[config.mk]
export PLATFORM = ihp-sg13g2
export DESIGN_NAME = wb_csr_slave
export DESIGN_NICKNAME = d
export VERILOG_FILES = /design/src/rtl/wb_csr_pkg.sv /design/src/rtl/wb_csr_regbank.sv /design/src/rtl/wb_csr_slave.sv
export SDC_FILE = /design/constraint.sdc
export NUM_CORES = 1
export LEC_CHECK = 0
export ABC_CLOCK_PERIOD_IN_PS = 1500
export BUFFER_PORTS_ARGS = -buffer_cell sg13g2_buf_4
export CAP_MARGIN = 15
export CORE_ASPECT_RATIO = 1.1
export CORE_UTILIZATION = 35
export DETAILED_ROUTE_END_ITERATION = 7
export PLACE_DENSITY_LB_ADDON = 0.08
export SLEW_MARGIN = 15
export SYNTH_ARGS = -nofsm -noshare
export SYNTH_HDL_FRONTEND = slang
export SYNTH_SLANG_ARGS = --single-unit
[constraint.sdc]
create_clock -name sys_clk -period 1.5 [get_ports sys_clk]
set_clock_uncertainty 0.15 [all_clocks]
set_input_delay 0.3 -clock sys_clk [delete_from_list [all_inputs] [get_ports sys_clk]]
set_output_delay 0.3 -clock sys_clk [all_outputs]
set_load 0.005 [all_outputs]
[src/rtl/wb_csr_pkg.sv]
// wb_csr_pkg: shared FSM encoding and sizing helper for the Wishbone CSR slave
package wb_csr_pkg;
    typedef enum logic [1:0] {IDLE = 2'd0, WAIT = 2'd1, RESP = 2'd2} state_e;
    function automatic int clog2(input int n);
        int r;
        r = 0;
        while ((1 << r) < n) r++;
        return r;
    endfunction
endpackage

[src/rtl/wb_csr_regbank.sv]
// wb_csr_regbank: register array with byte-lane writes, read mux and write pulses
module wb_csr_regbank import wb_csr_pkg::*; #(
    parameter int DATA_W = 32,
    parameter int NUM_REGS = 8,
    parameter logic [DATA_W-1:0] RESET_VAL = '0,
    localparam int SEL_W = DATA_W / 8,
    localparam int IDX_W = NUM_REGS > 1 ? clog2(NUM_REGS) : 1
) (
    input  logic                       clk,
    input  logic                       rst,
    input  logic                       wr_en,
    input  logic [IDX_W-1:0]           idx,
    input  logic [SEL_W-1:0]           sel,
    input  logic [DATA_W-1:0]          wdat,
    output logic [DATA_W-1:0]          rdat,
    output logic [NUM_REGS*DATA_W-1:0] reg_q,
    output logic [NUM_REGS-1:0]        reg_wr_pulse
);
    logic [DATA_W-1:0] regs_q [NUM_REGS];
    logic [DATA_W-1:0] regs_d [NUM_REGS];
    logic [NUM_REGS-1:0] pulse_q, pulse_d;
    always_comb begin
        regs_d = regs_q;
        pulse_d = '0;
        if (wr_en) begin
            for (int b = 0; b < SEL_W; b++)
                if (sel[b]) regs_d[idx][b*8 +: 8] = wdat[b*8 +: 8];
            pulse_d[idx] = |sel;
        end
    end
    always_ff @(posedge clk) begin
        if (rst) begin
            regs_q <= '{default: RESET_VAL};
            pulse_q <= '0;
        end else begin
            regs_q <= regs_d;
            pulse_q <= pulse_d;
        end
    end
    // sampled before this edge's write, so a transfer sees the pre-write value
    assign rdat = regs_q[idx];
    assign reg_wr_pulse = pulse_q;
    for (genvar i = 0; i < NUM_REGS; i++) assign reg_q[i*DATA_W +: DATA_W] = regs_q[i];
endmodule

[src/rtl/wb_csr_slave.sv]
// wb_csr_slave: Wishbone classic CSR slave with configurable wait states
module wb_csr_slave import wb_csr_pkg::*; #(
    parameter int ADDR_W = 8,
    parameter int DATA_W = 32,
    parameter int NUM_REGS = 8,
    parameter int WAIT_CYCLES = 0,
    parameter logic [DATA_W-1:0] RESET_VAL = '0,
    localparam int SEL_W = DATA_W / 8,
    localparam int IDX_W = NUM_REGS > 1 ? clog2(NUM_REGS) : 1
) (
    input  logic                       sys_clk,
    input  logic                       sys_rst,
    input  logic [ADDR_W-1:0]          wb_adr_i,
    input  logic [DATA_W-1:0]          wb_dat_i,
    input  logic [SEL_W-1:0]           wb_sel_i,
    input  logic                       wb_we_i,
    input  logic                       wb_cyc_i,
    input  logic                       wb_stb_i,
    output logic [DATA_W-1:0]          wb_dat_o,
    output logic                       wb_ack_o,
    output logic                       wb_err_o,
    output logic [NUM_REGS*DATA_W-1:0] reg_q,
    output logic [NUM_REGS-1:0]        reg_wr_pulse
);
    state_e state_q, state_d;
    logic [3:0] cnt_q, cnt_d;
    logic [ADDR_W-1:0] adr_q, adr_d;
    logic we_q, we_d;
    logic [SEL_W-1:0] sel_q, sel_d;
    logic [DATA_W-1:0] dat_q, dat_d, rdat_q, rdat_d, rdat;
    logic ack_q, ack_d, err_q, err_d, in_range;
    assign in_range = 32'(adr_q) < NUM_REGS;
    always_comb begin
        state_d = state_q;
        cnt_d = cnt_q;
        adr_d = adr_q;
        we_d = we_q;
        sel_d = sel_q;
        dat_d = dat_q;
        ack_d = state_q == RESP && in_range;
        err_d = state_q == RESP && !in_range;
        rdat_d = ack_d ? rdat : '0;
        if (state_q == IDLE && wb_cyc_i && wb_stb_i) begin
            adr_d = wb_adr_i;
            we_d = wb_we_i;
            sel_d = wb_sel_i;
            dat_d = wb_dat_i;
            cnt_d = 4'(WAIT_CYCLES - 1);
            state_d = WAIT_CYCLES == 0 ? RESP : WAIT;
        end
        if (state_q == WAIT) begin
            cnt_d = cnt_q - 4'd1;
            state_d = !wb_cyc_i ? IDLE : cnt_q == 4'd0 ? RESP : WAIT;
        end
        if (state_q == RESP) state_d = IDLE;
    end
    always_ff @(posedge sys_clk) begin
        if (sys_rst) begin
            state_q <= IDLE;
            cnt_q <= '0;
            adr_q <= '0;
            we_q <= 1'b0;
            sel_q <= '0;
            dat_q <= '0;
            ack_q <= 1'b0;
            err_q <= 1'b0;
            rdat_q <= '0;
        end else begin
            state_q <= state_d;
            cnt_q <= cnt_d;
            adr_q <= adr_d;
            we_q <= we_d;
            sel_q <= sel_d;
            dat_q <= dat_d;
            ack_q <= ack_d;
            err_q <= err_d;
            rdat_q <= rdat_d;
        end
    end
    wb_csr_regbank #(.DATA_W(DATA_W), .NUM_REGS(NUM_REGS), .RESET_VAL(RESET_VAL)) u_bank (
        .clk(sys_clk),
        .rst(sys_rst),
        .wr_en(ack_d && we_q),
        .idx(adr_q[IDX_W-1:0]),
        .sel(sel_q),
        .wdat(dat_q),
        .rdat(rdat),
        .reg_q(reg_q),
        .reg_wr_pulse(reg_wr_pulse)
    );
    assign wb_dat_o = rdat_q;
    assign wb_ack_o = ack_q;
    assign wb_err_o = err_q;
endmodule

==> results.yml, run 1 <==
timing:
  holdWs_ns: 0.05309
  slew_viol_final: 0
  slew_headroom_pct: 85.72
  fin_crit_ns: 1.440
  clock.fmax_ghz: 0.6946
  rsz0062_at_grt: "false"
  drv_fanout: 0
  final-hold-violation-count: 0
  tightest_slew_ns: 0.3580
  fin_crit_sh_pct: 95.98
  setup_violations: 0
worst_setup_path:
  path_class: "flop to flop"
  startpoint_type: "flop"
  end_kind: "flop"
  rr_startpoint: "adr_q[2]"
  startpoint: "adr_q[2]"
  critPathArrivalTime_ns: 1.45
  cp_max_fo: 8
  required_ns: 1.51
synth:
  synth_seq_area_share_pct: 54.41
  avgSynthCellArea_um2: 19.86
  synthCells: 1582
  synth-seq-cells: 349
  yosysWarnings: 1
  syn_area_um2: 31430
  ys_types: 33
final_layout:
  seq_area_um2: 17100
  final_area_um2: 43490
  multi_input_area_um2: 12680
  fin_nets: 2495
  n_fill_cell: 5020
  final_util_pct: 49.21
  syn_to_final_growth_pct: 38.40
  drive_gt1_share_pct: 22.09
  n_antenna_cell: 0
grt:
  grt_pass1_wl_um: 124700
  track_usage_pct: 10.17
  grt_start_max_net_pins: 9
  grt_antenna_before_repair: 0
  grt_pass1_vias: 14280
  grt_overflow: 0
pwr:
  p_leak_nw: 3123
  power_mw: 22.12
  vdd_drop_max_mv: 26.85
  power_density_nw_per_um2: 508.5
floorplanning:
  taps: 0
  core-area_um2: 88380
  core.rowCount: 82
  dieHeight_um: 349.3
  chipWidth_um: 320.7
  die_area_um2: 112000
  ios: 347
  start_util_pct: 35.56
clock_network:
  clock_sinks: 349
  cts.path.max_buffers: 3
  cts-root-buf: "buf_16"
  htreeDepth: 3
  numCtsBuffers: 53
  cts_tree: "done"
  clk_latency_ns: 0.29
  path_clk_slew_ns: 0.03
flow_run:
  max_cap_viol_count: 0
detailed_routing:
  wire_per_inst_um: 35.87
  vias: 13520
  finalWirelength_um: 87850
  route.detailed.drc: 0
  detailedRoute.firstIterationViolations: 626
  ant_nets: 0
  first_pass_iters: 4
  via_per_inst: 5.519
status:
  status: "complete, no violations"
placement:
  port_buffers: 346
  gp_congestion: 0.5341
  place_area_um2: 40210
  dp_hpwl_um: 68230
worst_hold_path:
  hold_path.class: "primary input to flop"
  hold_start: "wb_dat_i[6]"
-- cells by family (layout without fill, tap and decap cells) --
family / Yosys count / in the layout / share of synthesized area [%]
mux: 290 / 290 / 18.14
other cells: 1 / 349 / 0.02310
flops: 349 / 349 / 54.41
compound gates: 195 / 195 / 6.249
xor+xnor: 1 / 1 / 0.04619
buf+inv: 178 / 697 / 5.295
simple gates: 568 / 568 / 15.84
-- placed cells by master (no fill, tap or decap), drive strengths merged --
| cell type | instances |
|---|---|
| o21ai | 15 |
| or2 | 4 |
| a221oi | 17 |
| dfrbpq | 349 |
| mux4 | 22 |
| a22oi | 31 |
| nand4 | 4 |
| a21o | 13 |
| and3 | 3 |
| or4 | 6 |
| and2 | 16 |
| nor3 | 8 |
| nand3 | 32 |
| mux2 | 268 |
| nor4 | 7 |
| nand3b | 8 |
| nand2 | 185 |
| and4 | 2 |
| nor2 | 9 |
| nand2b | 8 |
| a21oi | 119 |
| tiehi | 349 |
| dlygate4sd3 | 35 |
| inv | 7 |
| xnor2 | 1 |
| buf | 655 |
| nor2b | 276 |
-- synth_stat cells (all sizes together) --
library cell	n	share of area, %
a21oi	119	3.4
dfrbpq	349	54
nor3	8	0.28
nand2	185	4.3
xnor2	1	0.046
a21o	13	0.53
tiehi	1	0.023
inv	7	0.13
nand3b	8	0.32
and3	3	0.12
and4	2	0.092
nand3	32	0.92
a221oi	17	0.79
or4	6	0.28
nand2b	8	0.23
and2	16	0.46
buf	171	5.2
nor4	7	0.42
or2	4	0.12
nor2	9	0.21
a22oi	31	1.1
nor2b	276	8.0
nand4	4	0.14
mux4	22	2.7
mux2	268	15
o21ai	15	0.43
-- registers in the layout, summed over array words and instances, names as in the netlist --
name and flops:
u_bank.reg_wr_pulse 8, wb_ack_o 1, adr_q 8, state_q 2, dat_q 32, we_q 1, wb_dat_o 32, cnt_q 4
u_bank.reg_q 256, wb_err_o 1, sel_q 4
-- stage by stage --
stage	std cells	TNS, ns	setup slack [ns]
final	2449	0	0.06029
after global routing	2449	0	0.0007334
after CTS	2444	0	0.0007447
after detailed placement	2352	-10.83	-0.1475
after global placement	2350	-0.05245	-0.04427
after floorplan	1930	0	0.2091
-- worst max-delay path, cell delays in order (launching register included) --
cell and delay (ns):
dfrbpq_2 0.27, buf_8 0.11, buf_2 0.12, nor2b_2 0.21
buf_1 0.15, a221oi_1 0.10, a21o_1 0.14, a21oi_1 0.06
-- report_power, final --
group	switching (mW)	internal [mW]
logic	0.526	0.388
registers	0.0346	12.7
clock network	2.91	5.57
-- timing repair --
action / in CTS / in global routing
hold endpoints to repair: 32 / 3
hold buffers: 32 / 3
pin swaps: 1 / 7
gates resized for setup: 6 / 16
endpoints found under the setup margin: 193 / 240
setup buffers: 2 / 2
-- metal layers --
metal | track usage, % | routed length [µm]
Metal5 | 0 | 0
Metal4 | 0.2692 | 1380
Metal3 | 16.79 | 40350
Metal2 | 24.29 | 46120
-- path summary, 6_finish.rpt --
path	endpoint	slack, ns	cells past startpoint
max	wb_dat_o[9]	0.06	7
min	dat_q[6]	0.05	3
max reg2reg	wb_dat_o[9]	0.06	7
min reg2reg	adr_q[5]	0.15	2
-- cell type report --
cell class              count  area share, %
flip-flops and latches    349          39.32
multi-input cells        1054          29.15
repair buffers            632          19.62
clock buffers              58          5.999
tie cells                 349          5.824
inverters                   7        0.09178
Note: power is estimated with default switching activity, not from simulation.
==> inputs of run 2 (changes only) <==
Settings changed: PLACE_DENSITY_LB_ADDON 0.08 to 0.3.
==> run 2 against run 1 <==
  * Cell area shrank 0.73%
  * Clock power shrank 0.8%
  * Via count shrank 0.46%
  * Sequential share of layout area grew 0.29 points
  * Flip-flop and latch count is the same
  * Wire length shrank 3.2%
  * Register-to-register slack is essentially flat
  * Cell count shrank 0.61%
  * Critical path depth is the same
  * Critical endpoint is now u_bank.reg_q[182]
==> results.yml, run 2 (synthesis results as in run 1) <==
clock_network:
  cts.path.max_buffers: 3
  path_clk_slew_ns: 0.03
  numCtsBuffers: 53
  cts_tree: "done"
  htreeDepth: 3
  clock_sinks: 349
  clk_latency_ns: 0.29
  cts-root-buf: "buf_16"
floorplanning:
  core.rowCount: 82
  ios: 347
  taps: 0
  start_util_pct: 35.56
  core-area_um2: 88380
  die_area_um2: 112000
  chipWidth_um: 320.7
  dieHeight_um: 349.3
timing:
  setup_violations: 0
  fin_crit_sh_pct: 96.03
  drv_fanout: 0
  slew_viol_final: 0
  fin_crit_ns: 1.440
  clock.fmax_ghz: 0.6942
  fin_ws_ns: 0.05954
  final-hold-violation-count: 0
  slew_headroom_pct: 86.36
  rsz0062_at_grt: "false"
  tightest_slew_ns: 0.3419
grt:
  track_usage_pct: 9.805
  grt_antenna_before_repair: 0
  grt_start_max_net_pins: 9
  grt_pass1_wl_um: 120900
  grt_pass1_vias: 14040
  grt_overflow: 0
detailed_routing:
  via_per_inst: 5.527
  wire_per_inst_um: 34.95
  finalWirelength_um: 85070
  ant_nets: 0
  detailedRoute.firstIterationViolations: 668
  wl_metal2_um: 44880
  top_layer_used: "Metal5"
  vias: 13450
  wl_metal4_um: 1354
  route.detailed.drc: 0
  first_pass_iters: 4
  metal3_length_um: 38800
pwr:
  power_density_nw_per_um2: 509.7
  p_leak_nw: 3145
  vdd_drop_max_mv: 8.501
  power_mw: 22.00
final_layout:
  final_area_um2: 43170
  final_util_pct: 48.85
  syn_to_final_growth_pct: 37.38
  drive_gt1_share_pct: 22.35
  final_common_cell: "buf_4"
  fin_nets: 2480
  largest_register_ffs: 256
  n_antenna_cell: 0
  layout_common_cells: "buf_4 (375), tiehi (349), dfrbpq_1 (347), nor2b_1 (272), mux2_1 (268)"
worst_setup_path:
  startpoint_type: "flop"
  rr_startpoint: "adr_q[3]"
  path_class: "flop to flop"
  reg2regPathDepth: 7
  required_ns: 1.52
  critPathArrivalTime_ns: 1.46
  end_kind: "flop"
  cp_max_fo: 7
  r2r-end: "u_bank.reg_q[182]"
  r2r_setup_slack_ns: 0.06
placement:
  gp_congestion: 0.5358
  place_area_um2: 40100
  pre_cts_ws_ns: -0.05795
  dp_hpwl_um: 66960
  port_buffers: 346
flow_run:
  max_cap_viol_count: 0
worst_hold_path:
  hold_start: "wb_sel_i[2]"
  hold_depth: 3
  hold-path-endpoint: "sel_q[2]"
  hold_path.class: "primary input to flop"
status:
  status: "complete, no violations"
[run 2: cell count changes in the layout (fill, tap and decap cells not counted), sizes merged]
cell and change:
buf -2, dlygate4sd3 -13
[run 2: through the flow]
| stage | TNS (ns) | instances | hold slack [ns] |
|---|---|---|---|
| after floorplan | 0 | 1930 | 0.1257 |
| after global placement | -0.08746 | 2352 | 0.1381 |
| after detailed placement | -1.215 | 2352 | 0.1421 |
| after CTS | 0 | 2427 | 0.001669 |
| after global routing | 0 | 2434 | 0.0005437 |
| final | 0 | 2434 | 0.05026 |
[run 2: layout make-up]
type                    count  area [µm²]
inverters                   7       39.92
multi-input cells        1054       12680
repair buffers            617        8212
clock buffers              58        2609
tie cells                 349        2533
flip-flops and latches    349       17100
fillers                  4992       45200
[run 2: critical path, stage by stage (launching register included)]
cell and delay, ns:
dfrbpq_1 0.17, or4_1 0.25, nor3_2 0.13, buf_8 0.13, buf_8 0.08, nand3_1 0.12, buf_4 0.15, mux2_1 0.14
[run 2: report_power, final]
part | total, mW | switching, mW | internal [mW]
clock | 8.41 | 2.84 | 5.57
sequential | 12.7 | 0.0321 | 12.7
combinational | 0.875 | 0.512 | 0.362
total | 22.0 | 3.38 | 18.6
[run 2: how the worst max path moves through the flow]
stage | start | endpoint | slack, ns | depth (start not counted)
global placement | adr_q[0] | wb_dat_o[26] | -0.04 | 7
global route | adr_q[3] | u_bank.reg_q[164] | 0.003 | 7
finish | adr_q[3] | u_bank.reg_q[182] | 0.06 | 7
floorplan | state_q[1] | u_bank.reg_q[64] | 0.21 | 9
detailed placement | adr_q[0] | u_bank.reg_q[100] | -0.06 | 6
CTS | adr_q[2] | wb_dat_o[18] | 0.02 | 7
[run 2: routing by layer]
layer / vias up / GRT usage, %
Metal1: 7047 / -
Metal2: 6197 / 23.78
Metal3: 205 / 16.04
Metal4: 4 / 0.08342
Metal5: - / 0
[run 2: what timing repair did]
action                     4_1_cts  5_1_grt
hold buffers                    17        5
gates resized for setup          5       20
pin swaps                        0        5
hold endpoints to repair        17        5
setup buffers                    0        2
setup endpoints to repair       38       97
==> inputs of run 3 (changes only) <==
Settings changed: ABC_CLOCK_PERIOD_IN_PS 1500 to default, CORE_MARGIN from default to 24, CTS_BUF_LIST from default to sg13g2_buf_2 sg13g2_buf_4 sg13g2_buf_8.
==> run 3 against run 2 <==
  * Register-to-register slack worse by 0.03 ns
  * Cell count is 0.62% higher
  * Sequential power hardly changed
  * Critical path depth stayed put
  * Combinational power is 4.6% higher
  * Die area is 7.9% higher
  * Core utilization is 1.1 points lower
  * Wire length is 4.6% higher
  * Non-clock buffer count is 14 higher
  * Highest routed layer unchanged
  * Sequential share of layout area is 0.84 points higher
  * Critical endpoint is now u_bank.reg_q[134]
==> results.yml, run 3 (synthesis results as in run 1) <==
status:
  status: "complete, no violations"
grt:
  grt_start_max_net_pins: 9
  grt.busiest_layer: "Metal2"
  grt_pass1_wl_um: 126300
  metal2_usage_pct: 20.62
  grt_pass1_vias: 14510
  track_usage_pct: 9.504
  use_metal3_pct: 17.46
  use_metal4_pct: 0.06285
  grt_antenna_before_repair: 0
  grt_overflow: 0
final_layout:
  final_common_cell: "buf_4"
  syn_to_final_growth_pct: 34.56
  stdcell_count: 2449
  layout_common_cells: "buf_4 (374), tiehi (349), dfrbpq_1 (346), nor2b_1 (274), mux2_1 (268)"
  n_fill_cell: 5015
  drive_gt1_share_pct: 22.34
  fin_nets: 2494
  n_antenna_cell: 0
  largest_register_ffs: 256
timing:
  fin_crit_sh_pct: 97.76
  rsz0062_at_grt: "true"
  setup_violations: 0
  drv_fanout: 0
  slew_viol_final: 0
  tightest_slew_ns: 0.3920
  fin_crit_ns: 1.466
  clock.fmax_ghz: 0.6819
  final-hold-violation-count: 0
  finalSetupTns_ns: 0
  slew_headroom_pct: 84.37
detailed_routing:
  wire_per_inst_um: 36.33
  wl_metal4_um: 1255
  metal3_length_um: 45510
  wl_metal2_um: 41960
  finalWirelength_um: 88970
  first_pass_iters: 4
  vias: 13410
  detailedRoute.firstIterationViolations: 597
  route.detailed.drc: 0
  ant_nets: 0
  via_per_inst: 5.474
worst_setup_path:
  r2r_setup_slack_ns: 0.03
  required_ns: 1.55
  end_kind: "flop"
  cp_max_fo: 8
  critPathArrivalTime_ns: 1.52
  path_class: "flop to flop"
  reg2regPathDepth: 7
  startpoint_type: "flop"
floorplanning:
  dieHeight_um: 362.3
  start_util_pct: 35.50
  ios: 347
  taps: 0
  die_area_um2: 120900
  core.rowCount: 82
  core-area_um2: 88520
  chipWidth_um: 333.7
clock_network:
  cts_tree: "done"
  htreeDepth: 3
  numCtsBuffers: 53
  path_clk_slew_ns: 0.03
  clk_latency_ns: 0.33
  cts.path.max_buffers: 3
  clock_sinks: 349
  cts-root-buf: "buf_8"
pwr:
  power_mw: 18.83
  power_density_nw_per_um2: 445.3
  p_clk_share_pct: 27.7
  p_switching_mw: 2.979
  sw_frac_of_total_pct: 15.82
  seq_power_share_pct: 67.4
  vdd_drop_max_mv: 7.344
  comb_power_share_pct: 4.9
  p_leak_nw: 3194
  p_int_mw: 15.85
placement:
  place_inst: 2346
  port_buffers: 346
  dp_hpwl_um: 69650
  gp_congestion: 0.5804
worst_hold_path:
  hold_depth: 3
  hold_path.class: "primary input to flop"
flow_run:
  max_cap_viol_count: 0
[run 3: cell count changes in the layout (fill, tap and decap cells not counted), sizes merged]
| cell | change |
|---|---|
| inv | +2 |
| buf | -7 |
| dlygate4sd3 | +20 |
[run 3: repair_timing]
item                       4_1_cts  5_1_grt
gates resized for setup         10       19
pin swaps                        2        5
cloned                           0        0
hold endpoints to repair        41        1
hold buffers                    41        1
setup buffers                    0        2
setup endpoints to repair       86      222
[run 3: final timing paths]
kind,from,endpoint
max,adr_q[3],u_bank.reg_q[134]
min,wb_dat_i[21],dat_q[21]
max reg2reg,adr_q[3],u_bank.reg_q[134]
min reg2reg,dat_q[31],u_bank.reg_q[255]
[run 3: layout make-up]
cell class / count / area (µm²) / share of cell area, %
inverter: 7 / 39.92 / 0.09440
sequential: 349 / 17100 / 40.45
timing repair buffer: 631 / 8582 / 20.30
tie: 349 / 2533 / 5.990
clock inverter: 2 / 12.70 / 0.03004
clock buffer: 57 / 1344 / 3.180
multi-input combinational: 1054 / 12670 / 29.96
[run 3: power groups by stage]
stage                     clock network [mW]  logic (mW)  registers (mW)
final                                   5.22       0.915            12.7
after global routing                    5.57        1.00            12.7
after CTS                               5.26       0.895            12.7
after detailed placement                   0       0.822            12.8
after global placement                     0       0.813            12.8
after floorplan                            0       0.480            12.8
[run 3: critical path: stages (launching register included)]
cell	delay, ns
dfrbpq_1	0.18
or4_1	0.27
nor3_2	0.14
buf_8	0.12
buf_8	0.08
nand3_1	0.12
buf_8	0.14
mux2_1	0.15
[run 3: per-stage QoR]
step                      util [%]  area (µm²)  setup slack [ns]  hold WS, ns
final                        47.77       42280           0.03358      0.02204
after global routing         47.77       42280          -0.05563     0.006546
after CTS                    47.60       42140          0.004883    0.0007057
after detailed placement     45.27       40070          -0.06090       0.1464
after global placement       45.26       40070          -0.05857       0.1390
after floorplan                  -       33950            0.2091       0.1257
[run 3: routing by layer]
layer | vias to the layer above | share of wire (%)
Metal1 | 7072 | -
Metal2 | 6140 | 47
Metal3 | 187 | 51
Metal4 | 8 | 1.4
Metal5 | - | 0.27
